===== src/rtl/seq_detector_prog_if.sv =====
// Bus bundle for seq_detector_prog: pattern load, serial stream and match outputs.
// The master drives the stream; the slave is the detector.
interface seq_detector_prog_if #(
  parameter int SEQ_LEN = 4,
  parameter int CNT_W   = 8
);
  logic               pattern_load;
  logic [SEQ_LEN-1:0] pattern;
  logic               overlap_en;
  logic               in_valid;
  logic               inp_bit;
  logic               seq_seen;
  logic [CNT_W-1:0]   match_count;
  logic               armed;

  modport master (
    output pattern_load, pattern, overlap_en, in_valid, inp_bit,
    input  seq_seen, match_count, armed
  );

  modport slave (
    input  pattern_load, pattern, overlap_en, in_valid, inp_bit,
    output seq_seen, match_count, armed
  );
endinterface


===== src/rtl/seq_detector_prog.sv =====
// Run-time programmable serial pattern detector with overlap control.
// Define SEQ_DET_MATCH_CNT_EN to build the saturating match counter; otherwise match_count is 0.
module seq_detector_prog #(
  parameter int SEQ_LEN = 4,
  parameter int CNT_W   = 8
) (
  input logic                 clk,
  input logic                 reset,
  seq_detector_prog_if.slave  bus
);
  localparam int FW = $clog2(SEQ_LEN + 1);

  typedef enum logic [1:0] {UNLOADED, FILL, MATCH} state_t;

  state_t             state_q, state_d;
  logic [SEQ_LEN-1:0] pat_q, hist_q, hist_d, hist_shift;
  logic [FW-1:0]      fill_q, fill_d;
  logic               seen_q, seen_d;
  logic               armed_q;
  logic               pat_we;
  logic               full_next;
  logic               match;

  assign hist_shift = {hist_q[SEQ_LEN-2:0], bus.inp_bit};
  // History is full after this bit either because it already was, or this bit completes it.
  assign full_next  = (state_q == MATCH) ||
                      ((state_q == FILL) && (fill_q == FW'(SEQ_LEN - 1)));
  assign match      = bus.in_valid && full_next && (hist_shift == pat_q);

  always_ff @(posedge clk) begin
    if (reset) begin
      state_q <= UNLOADED;
      pat_q   <= '0;
      hist_q  <= '0;
      fill_q  <= '0;
      seen_q  <= 1'b0;
      armed_q <= 1'b0;
    end else begin
      state_q <= state_d;
      hist_q  <= hist_d;
      fill_q  <= fill_d;
      seen_q  <= seen_d;
      if (pat_we) begin
        pat_q   <= bus.pattern;
        armed_q <= 1'b1;
      end
    end
  end

  always_comb begin
    state_d = state_q;
    hist_d  = hist_q;
    fill_d  = fill_q;
    seen_d  = 1'b0;
    pat_we  = 1'b0;
    case (state_q)
      UNLOADED: begin
        if (bus.pattern_load) begin
          pat_we  = 1'b1;
          hist_d  = '0;
          fill_d  = '0;
          state_d = FILL;
        end
      end
      FILL, MATCH: begin
        if (bus.pattern_load) begin
          // A reload discards any bit or match arriving in the same cycle.
          pat_we  = 1'b1;
          hist_d  = '0;
          fill_d  = '0;
          state_d = FILL;
        end else if (bus.in_valid) begin
          hist_d = hist_shift;
          if (state_q == FILL) begin
            fill_d = fill_q + 1'b1;
            if (fill_q == FW'(SEQ_LEN - 1)) state_d = MATCH;
          end
          if (match) begin
            seen_d = 1'b1;
            if (!bus.overlap_en) begin
              hist_d  = '0;
              fill_d  = '0;
              state_d = FILL;
            end
          end
        end
      end
      default: state_d = UNLOADED;
    endcase
  end

  assign bus.seq_seen = seen_q;
  assign bus.armed    = armed_q;

`ifdef SEQ_DET_MATCH_CNT_EN
  logic [CNT_W-1:0] cnt_q;

  always_ff @(posedge clk) begin
    if (reset)
      cnt_q <= '0;
    else if (pat_we)
      cnt_q <= '0;
    else if (seen_d && (cnt_q != {CNT_W{1'b1}}))
      cnt_q <= cnt_q + 1'b1;
  end

  assign bus.match_count = cnt_q;
`else
  assign bus.match_count = {CNT_W{1'b0}};
`endif
endmodule


===== src/flat_wrapper.sv =====
// flat-port wrapper written by rule: the top's interface ports become plain ports
module seq_detector_prog_flat 
#(
  parameter int SEQ_LEN = 4,
  parameter int CNT_W   = 8
)
  (clk, reset, bus_pattern_load, bus_pattern, bus_overlap_en, bus_in_valid, bus_inp_bit, bus_seq_seen, bus_match_count, bus_armed);
  seq_detector_prog_if #(.SEQ_LEN(SEQ_LEN), .CNT_W(CNT_W)) bus_i ();
  input logic clk;
  input logic reset;
  input wire logic [$bits(bus_i.pattern_load)-1:0] bus_pattern_load;
  input wire logic [$bits(bus_i.pattern)-1:0] bus_pattern;
  input wire logic [$bits(bus_i.overlap_en)-1:0] bus_overlap_en;
  input wire logic [$bits(bus_i.in_valid)-1:0] bus_in_valid;
  input wire logic [$bits(bus_i.inp_bit)-1:0] bus_inp_bit;
  output wire logic [$bits(bus_i.seq_seen)-1:0] bus_seq_seen;
  output wire logic [$bits(bus_i.match_count)-1:0] bus_match_count;
  output wire logic [$bits(bus_i.armed)-1:0] bus_armed;
  assign bus_i.pattern_load = bus_pattern_load;
  assign bus_i.pattern = bus_pattern;
  assign bus_i.overlap_en = bus_overlap_en;
  assign bus_i.in_valid = bus_in_valid;
  assign bus_i.inp_bit = bus_inp_bit;
  assign bus_seq_seen = bus_i.seq_seen;
  assign bus_match_count = bus_i.match_count;
  assign bus_armed = bus_i.armed;
  seq_detector_prog #(.SEQ_LEN(SEQ_LEN), .CNT_W(CNT_W)) u_core (.clk(clk), .reset(reset), .bus(bus_i));
endmodule

===== config.mk =====
export PLATFORM = ihp-sg13g2
export DESIGN_NAME = seq_detector_prog_flat
export DESIGN_NICKNAME = d
export VERILOG_FILES = /design/src/rtl/seq_detector_prog_if.sv /design/src/rtl/seq_detector_prog.sv /design/src/flat_wrapper.sv
export SDC_FILE = /design/constraint.sdc
export NUM_CORES = 1
export LEC_CHECK = 0
export BUFFER_PORTS_ARGS = -buffer_cell sg13g2_buf_4
export CAP_MARGIN = 20
export CORE_MARGIN = 22
export CORE_UTILIZATION = 40
export DETAILED_ROUTE_END_ITERATION = 12
export PLACE_DENSITY_LB_ADDON = 0.15
export SETUP_SLACK_MARGIN = 0.1
export SLEW_MARGIN = 20
export SYNTH_ARGS = -nofsm -noshare
export SYNTH_HDL_FRONTEND = slang
export SYNTH_SLANG_ARGS = --single-unit
export TNS_END_PERCENT = 100

===== constraint.sdc =====
create_clock -name clk -period 1.3 [get_ports clk]
set_clock_uncertainty 0.05 [all_clocks]
set_input_delay 0.26 -clock clk [delete_from_list [all_inputs] [get_ports clk]]
set_output_delay 0.26 -clock clk [all_outputs]
set_load 0.01 [all_outputs]

==> results of run 1 <==
[Yosys cell counts]
library cell	instances
sg13g2_o21ai_1	5
sg13g2_nor4_1	1
sg13g2_nor2b_1	3
sg13g2_nand2b_2	1
sg13g2_dfrbpq_1	14
sg13g2_buf_1	9
sg13g2_nor3_1	10
sg13g2_buf_8	2
sg13g2_nand2_1	12
sg13g2_tielo	1
sg13g2_or2_1	1
sg13g2_nand3b_1	2
sg13g2_buf_2	2
sg13g2_buf_4	1
sg13g2_nor2_1	3
sg13g2_nand2_2	2
sg13g2_nand2b_1	4
sg13g2_nor3_2	2
sg13g2_xnor2_1	4
sg13g2_xor2_1	4
sg13g2_and2_1	3
sg13g2_inv_1	4
sg13g2_nor4_2	2
sg13g2_tiehi	1
sg13g2_a221oi_1	3
sg13g2_a21o_1	1
sg13g2_a21oi_1	9
sg13g2_and4_1	2
[worst max-delay path by stage]
stage / startpoint / depth (start not counted) / slack (ps) / to
after floorplan: bus_inp_bit / 5 / 380 / u_core.state_q[1]$_SDFFE_PP0P_
after global placement: bus_inp_bit / 5 / 210 / u_core.hist_q[2]$_SDFFE_PP0P_
after detailed placement: u_core.state_q[0]$_SDFFE_PP0P_ / 5 / 200 / u_core.hist_q[2]$_SDFFE_PP0P_
after CTS: u_core.state_q[0]$_SDFFE_PP0P_ / 5 / 160 / u_core.hist_q[2]$_SDFFE_PP0P_
after global routing: u_core.state_q[0]$_SDFFE_PP0P_ / 5 / 110 / u_core.fill_q[1]$_SDFFE_PP0P_
final: u_core.state_q[0]$_SDFFE_PP0P_ / 4 / 190 / u_core.hist_q[0]$_SDFFE_PP0P_
[worst reg2reg max path: cells and delay by family, from the launching register on]
| family | cells | stage delay (ps) |
|---|---|---|
| simple gates | 3 | 490 |
| compound gates | 1 | 170 |
| flops | 1 | 290 |
[kinds of logic after synthesis]
family,count (synthesis)
DFF,14
AOI/OAI and AO/OA,18
buffers and inverters,18
other,2
and+or+nand+nor,48
xor gates and xnor gates,8
[area by class of cell]
class,count,area [sq um]
sequential,14,686
tie,22,160
inverter,4,21.8
multi-input combinational,74,782
fill,225,1980
clock buffer,3,27.2
timing repair buffer,17,205
[report_power, final]
group	switching [mW]	internal, mW	total, mW
Combinational	0.0507	0.0408	0.0915
Sequential	0.00908	0.592	0.601
Clock	0.0913	0.0468	0.138
Total	0.151	0.679	0.830
[repair_timing]
item	4_1_cts	5_1_grt
endpoints found under the hold margin	0	0
setup buffers	0	0
endpoints found under the setup margin	0	5
gates resized for setup	0	1
hold buffers	0	0
[metal layers]
metal | track usage | routed length [microns] | vias up
Metal2 | 0.0932 | 1390 | 322
Metal4 | 0 | 87 | 0
Metal3 | 0.0563 | 1330 | 10
Metal5 | 0 | 0 | -
Metal1 | - | - | 399
[layout by cell type (no fill, tap or decap)]
cell / count
sg13g2_dfrbpq_1: 14
sg13g2_tiehi: 14
sg13g2_nand2_1: 12
sg13g2_buf_4: 11
sg13g2_nor3_1: 10
sg13g2_a21oi_1: 9
sg13g2_tielo: 8
sg13g2_o21ai_1: 5
sg13g2_buf_1: 5
sg13g2_xor2_1: 4
sg13g2_inv_1: 4
sg13g2_xnor2_1: 4
sg13g2_buf_2: 4
sg13g2_and2_1: 3
sg13g2_nand2b_1: 3
sg13g2_nor2b_1: 3
sg13g2_nor2_1: 3
sg13g2_a221oi_1: 3
sg13g2_nor3_2: 2
sg13g2_nand2b_2: 2
sg13g2_and4_1: 2
sg13g2_nand2_2: 2
sg13g2_nor4_2: 2
sg13g2_nand3b_1: 2
sg13g2_a21o_1: 1
sg13g2_or2_1: 1
sg13g2_nor4_1: 1
[per-stage QoR]
stage	worst slack, ps	power, mW
floorplan	377	0.681
global placement	212	0.703
detailed placement	197	0.703
CTS	162	0.834
global route	106	0.863
finish	190	0.830
[flip-flops by register name, indices dropped and copies added (netlist names)]
signal               cells
u_core.pat_q             4
u_core.fill_q            3
u_core.hist_q            3
u_core.state_q           2
u_core.bus.armed         1
u_core.bus.seq_seen      1
==> qor.tcl, run 1 <==
set qor(finish.net_count) 146
set qor(worst-path-max-fanout) 7
set qor(tightestPinTransition_ps) 178
set qor(synth_top_cell_by_area) {sg13g2_dfrbpq_1}
set qor(totalWireLength_mm) 2.81
set qor(yosys.cell_types.count) 28
set qor(die_width_microns) 108
set qor(synth_top_cells_by_area) {sg13g2_dfrbpq_1, sg13g2_nor3_1, sg13g2_nand2_1, sg13g2_a21oi_1, sg13g2_buf_1}
set qor(worstHoldPathType) {input port to flip-flop}
set qor(post_synth_mux_area_share) 0
set qor(layout.core_utilization) 0.487
set qor(crit_path_max_delay_cell_type) {sg13g2_and4_1}
set qor(detail_route.first_pass.iterations) 4
set qor(first_pass_grt_wire_length_mm) 4.67
set qor(r2r-end) {u_core.hist_q[0]$_SDFFE_PP0P_}
set qor(setup_viol_count_final) 0
set qor(route.detailed.drc) 0
set qor(power.static_leakage_nw) 131
set qor(timing.critical_path.max_delay_family) {simple AND/OR/NAND/NOR gates}
set qor(die_height_microns) 108
set qor(insertion_delay_ps) 180
set qor(die_area_sq_um) 11700
set qor(crit_path_cell_trace) {nand2b_2, o21ai_1, and4_1, nor3_1}
set qor(dpl_cell_area_sq_um) 1850
set qor(timing_hold_violations_final) 0
set qor(worst_max_slew_margin_expressed_relative_to_the_limit) 0.929
set qor(count_of_inserted_antenna_diode_cells) 0
set qor(whs_endpoint) {u_core.bus.armed$_SDFFE_PP0P_}
set qor(vdd_ir_drop_max_mv) 2.29
set qor(first_global_vias) 771
set qor(r2r_setup_slack_ps) 190
set qor(timing.critical_path.to_type) {flip-flop}
set qor(antenna_violations_before_repair) 0
set qor(worst_slack_on_hold_paths_ps) 172
set qor(synth_largest_type_area_fraction) 0.417
set qor(i_o_pin_count) 20
set qor(drv_fanout) 0
set qor(clock-sinks) 14
set qor(power-per-cell-area_nw_per_um2) 441
set qor(vias) 731
set qor(post_drt_via_cell_ratio) 5.46
set qor(globalRouteTotalUtil) 0.0362
set qor(tritoncts) {built}
set qor(placedCellCount) 131
set qor(grt_overflow_total) 0
set qor(layout_cell_share_with_drive_strength_beyond_1) 0.172
set qor(worstPathBufferInverterCount) 0
set qor(worst_r2r_startpoint) {u_core.state_q[0]$_SDFFE_PP0P_}
set qor(setup-tns-final_ps) 0
set qor(critical_path_required_ps) 1320
set qor(syn-cell-area_sq_um) 1640
set qor(clock_transition_at_the_register_clock_pins_on_the_worst_setup_and_hold_paths_after_cts_ps) 80
set qor(area_fraction_in_and_or_nand_and_nor_cells_after_synthesis) 0.290
set qor(start_kind) {flip-flop}
set qor(placement.io_buffers) 11
set qor(post-dp-hpwl_mm) 2.31
set qor(start_util) 0.426
set qor(synth.avg_cell_area_sq_um) 15.2
set qor(htree_num_levels) 1
set qor(critPathKind) {flip-flop to flip-flop}
set qor(postSynthRegisterBits) 14
set qor(synth-seq-area-share) 0.417
set qor(worst_hold_startpoint) {reset}
set qor(timing.reg2reg.worst_path_depth) 4
set qor(clock_tree.buffer_depth) 2
set qor(critical-path-max-stage-delay_ps) 320
set qor(xor_xnor_share_of_the_synthesized_area) 0.0706
set qor(area_delta_synth_final_pct) 14.5
set qor(share_of_the_synthesized_area_in_compound_gates_ao_oa_aoi_oai) 0.111
set qor(core_area_sq_um) 3860
set qor(nWellTaps) 0
set qor(cells_after_synth) 108
set qor(drv.max_cap_violation_count) 0
set qor(finalCritPeriodShare) 0.854
set qor(drt_iter0_markers) 80
set qor(residual_antenna_violating_net_count_after_detailed_routing) 0
set qor(clockRootBuffer) {sg13g2_buf_2}
set qor(numCtsBuffers) 3
set qor(rsz0062_at_grt) {no}
set qor(routedWlPerCell_microns) 20.9
set qor(run_status) {completed}
set qor(pin_count_of_the_biggest_net_entering_global_routing) 9
set qor(max_freq_mhz) 901
set qor(worst_ep_arrival_time_ps) 1130
set qor(final_cells) 134
set qor(timing.hold.worst_path_depth) 2
set qor(finalMaxSlewViolations) 0
set qor(stdcell_area_sq_um) 1880
set qor(synth_comb_area_leader) {simple AND/OR/NAND/NOR gates}
set qor(synthesis.yosys.warnings) 1
set qor(final_period_minus_worst_setup_slack_ps) 1110
set qor(standard_cell_row_count) 16
set qor(routabilityCongestion) 0.495
(Power assumes the default switching activity.)
==> run 2: changes to the inputs <==
- PLACE_DENSITY: unset -> 0.67
- PLACE_DENSITY_LB_ADDON: 0.15 -> unset
==> run 2 against run 1 <==
Critical path depth is the same. Largest power group unchanged. Combinational power shrank 0.7%. Total power shrank 1.2%. Flip-flop and latch count is the same. Register-to-register slack gained 40 ps.
==> qor.tcl, run 2 (synthesis results as in run 1) <==
set qor(finalMaxSlewViolations) 0 ;# unchanged
set qor(placement.setup.worst_slack_ps) 214 ;# +16.4 ps
set qor(antenna_violations_before_repair) 0 ;# unchanged
set qor(layout_cell_share_with_drive_strength_beyond_1) 0.158 ;# -0.0137
set qor(tritoncts) {built}
set qor(post_drt_via_cell_ratio) 5.32 ;# -2.6%
set qor(timing_hold_violations_final) 0 ;# unchanged
set qor(route.detailed.drc) 0 ;# unchanged
set qor(core_area_sq_um) 3860 ;# unchanged
set qor(i_o_pin_count) 20 ;# unchanged
set qor(final_cell_mix) {sg13g2_dfrbpq_1, sg13g2_tiehi, sg13g2_nand2_1}
set qor(power.static_leakage_nw) 132 ;# +0.70%
set qor(timing.critical_path.to_type) {flip-flop}
set qor(filler_cell_count) 227 ;# +0.89%
set qor(start_util) 0.426 ;# unchanged
set qor(dpl_cell_area_sq_um) 1840 ;# -0.49%
set qor(placement.io_buffers) 11 ;# unchanged
set qor(setup_viol_count_final) 0 ;# unchanged
set qor(critical_path_required_ps) 1310 ;# about the same
set qor(layout_top_registers) {u_core.pat_q: 4 flops, u_core.fill_q: 3 flops, u_core.hist_q: 3 flops}
set qor(die_height_microns) 108 ;# unchanged
set qor(tightestPinTransition_ps) 209 ;# +31.6 ps
set qor(routedWlPerCell_microns) 20.1 ;# -4.2%
set qor(globalRouteTotalUtil) 0.0335 ;# -0.00267
set qor(drt_iter0_markers) 40 ;# -50%
set qor(stdcell_area_sq_um) 1870 ;# -0.77%
set qor(routabilityCongestion) 0.493 ;# -0.32%
set qor(power-per-cell-area_nw_per_um2) 439 ;# -0.43%
set qor(first_pass_grt_wire_length_mm) 4.49 ;# -3.7%
set qor(finish.net_count) 145 ;# -0.68%
set qor(worstHoldPathType) {input port to flip-flop}
set qor(detail_route.first_pass.iterations) 4 ;# unchanged
set qor(vdd_ir_drop_max_mv) 6.24 ;# +170%
set qor(final_period_minus_worst_setup_slack_ps) 1070 ;# -43.0 ps
set qor(setup-tns-final_ps) 0 ;# unchanged
set qor(largest_reg_flops) 4 ;# unchanged
set qor(layout_setup_ws_ps) 233 ;# +43.0 ps
set qor(first_global_vias) 776 ;# +0.65%
set qor(max_freq_mhz) 938 ;# +4.0%
set qor(pin_count_of_the_biggest_net_entering_global_routing) 9 ;# unchanged
set qor(worst_max_slew_margin_expressed_relative_to_the_limit) 0.917 ;# -0.0126
set qor(critPathKind) {flip-flop to flip-flop}
set qor(worst-path-max-fanout) 7 ;# unchanged
set qor(die_width_microns) 108 ;# unchanged
set qor(clockRootBuffer) {sg13g2_buf_2}
set qor(residual_antenna_violating_net_count_after_detailed_routing) 0 ;# unchanged
set qor(clock-sinks) 14 ;# unchanged
set qor(layout.core_utilization) 0.484 ;# -0.00376
set qor(max_flop_register) {u_core.pat_q}
set qor(insertion_delay_ps) 170 ;# about the same
set qor(grt_overflow_total) 0 ;# unchanged
set qor(count_of_inserted_antenna_diode_cells) 0 ;# unchanged
set qor(clock_tree.buffer_depth) 2 ;# unchanged
set qor(standard_cell_row_count) 16 ;# unchanged
set qor(die_area_sq_um) 11700 ;# unchanged
set qor(drv.max_cap_violation_count) 0 ;# unchanged
set qor(clock_transition_at_the_register_clock_pins_on_the_worst_setup_and_hold_paths_after_cts_ps) 80 ;# about the same
set qor(worst_ep_arrival_time_ps) 1070 ;# -60 ps
set qor(htree_num_levels) 1 ;# unchanged
set qor(totalWireLength_mm) 2.67 ;# -4.9%
set qor(numCtsBuffers) 3 ;# unchanged
set qor(hold_bufs_at_cts) 0 ;# unchanged
set qor(run_status) {completed}
set qor(post-dp-hpwl_mm) 2.22 ;# -3.9%
set qor(finalCritPeriodShare) 0.820 ;# -0.0331
set qor(cts.repair_timing.setup_buffer_count) 0 ;# unchanged
set qor(vias) 707 ;# -3.3%
set qor(drv_fanout) 0 ;# unchanged
set qor(nWellTaps) 0 ;# unchanged
set qor(area_delta_synth_final_pct) 13.6
set qor(rsz0062_at_grt) {no}
set qor(start_kind) {flip-flop}
set qor(post_cts_resize_count) 0 ;# unchanged
run 2: through the flow:
| step | total power [mW] | hold slack [ps] | cells |
|---|---|---|---|
| detailed placement | 0.702 | 242 | 130 |
| finish | 0.820 | 181 | 133 |
| floorplan | 0.681 | 235 | 128 |
| global placement | 0.700 | 236 | 130 |
| global route | 0.854 | 159 | 133 |
| CTS | 0.828 | 169 | 133 |
run 2: critical path: stages (launching register included):
cell,delay [ps]
sg13g2_dfrbpq_1,270
sg13g2_xor2_1,140
sg13g2_nor3_2,120
sg13g2_and4_1,290
sg13g2_nor3_1,90
run 2: worst paths after layout:
check / from / end / slack [ps] / depth (start not counted)
min reg2reg: u_core.bus.armed$_SDFFE_PP0P_ / u_core.bus.armed$_SDFFE_PP0P_ / 260 / 2
max reg2reg: u_core.hist_q[1]$_SDFFE_PP0P_ / u_core.hist_q[0]$_SDFFE_PP0P_ / 230 / 4
max: u_core.hist_q[1]$_SDFFE_PP0P_ / u_core.hist_q[0]$_SDFFE_PP0P_ / 230 / 4
min: reset / u_core.state_q[0]$_SDFFE_PP0P_ / 180 / 2
run 2: power by group:
group          internal [mW]  switching, mW
clock network         0.0465         0.0820
registers              0.593        0.00806
logic                 0.0399         0.0510
total                  0.679          0.141
run 2: metal layers:
| metal | global-route usage | vias up | wire, microns |
|---|---|---|---|
| Metal1 | - | 396 | - |
| Metal2 | 0.0731 | 300 | 1310 |
| Metal3 | 0.0620 | 11 | 1330 |
| Metal4 | 0 | 0 | 31 |
| Metal5 | 0 | - | 0 |
run 2: area by class of cell:
class | count | area (sq um) | area share
tie cells | 22 | 160 | 0.0855
multi-input cells | 74 | 777 | 0.416
repair buffers | 16 | 196 | 0.105
clock buffers | 3 | 27.2 | 0.0146
inverters | 4 | 21.8 | 0.0117
flip-flops and latches | 14 | 686 | 0.367
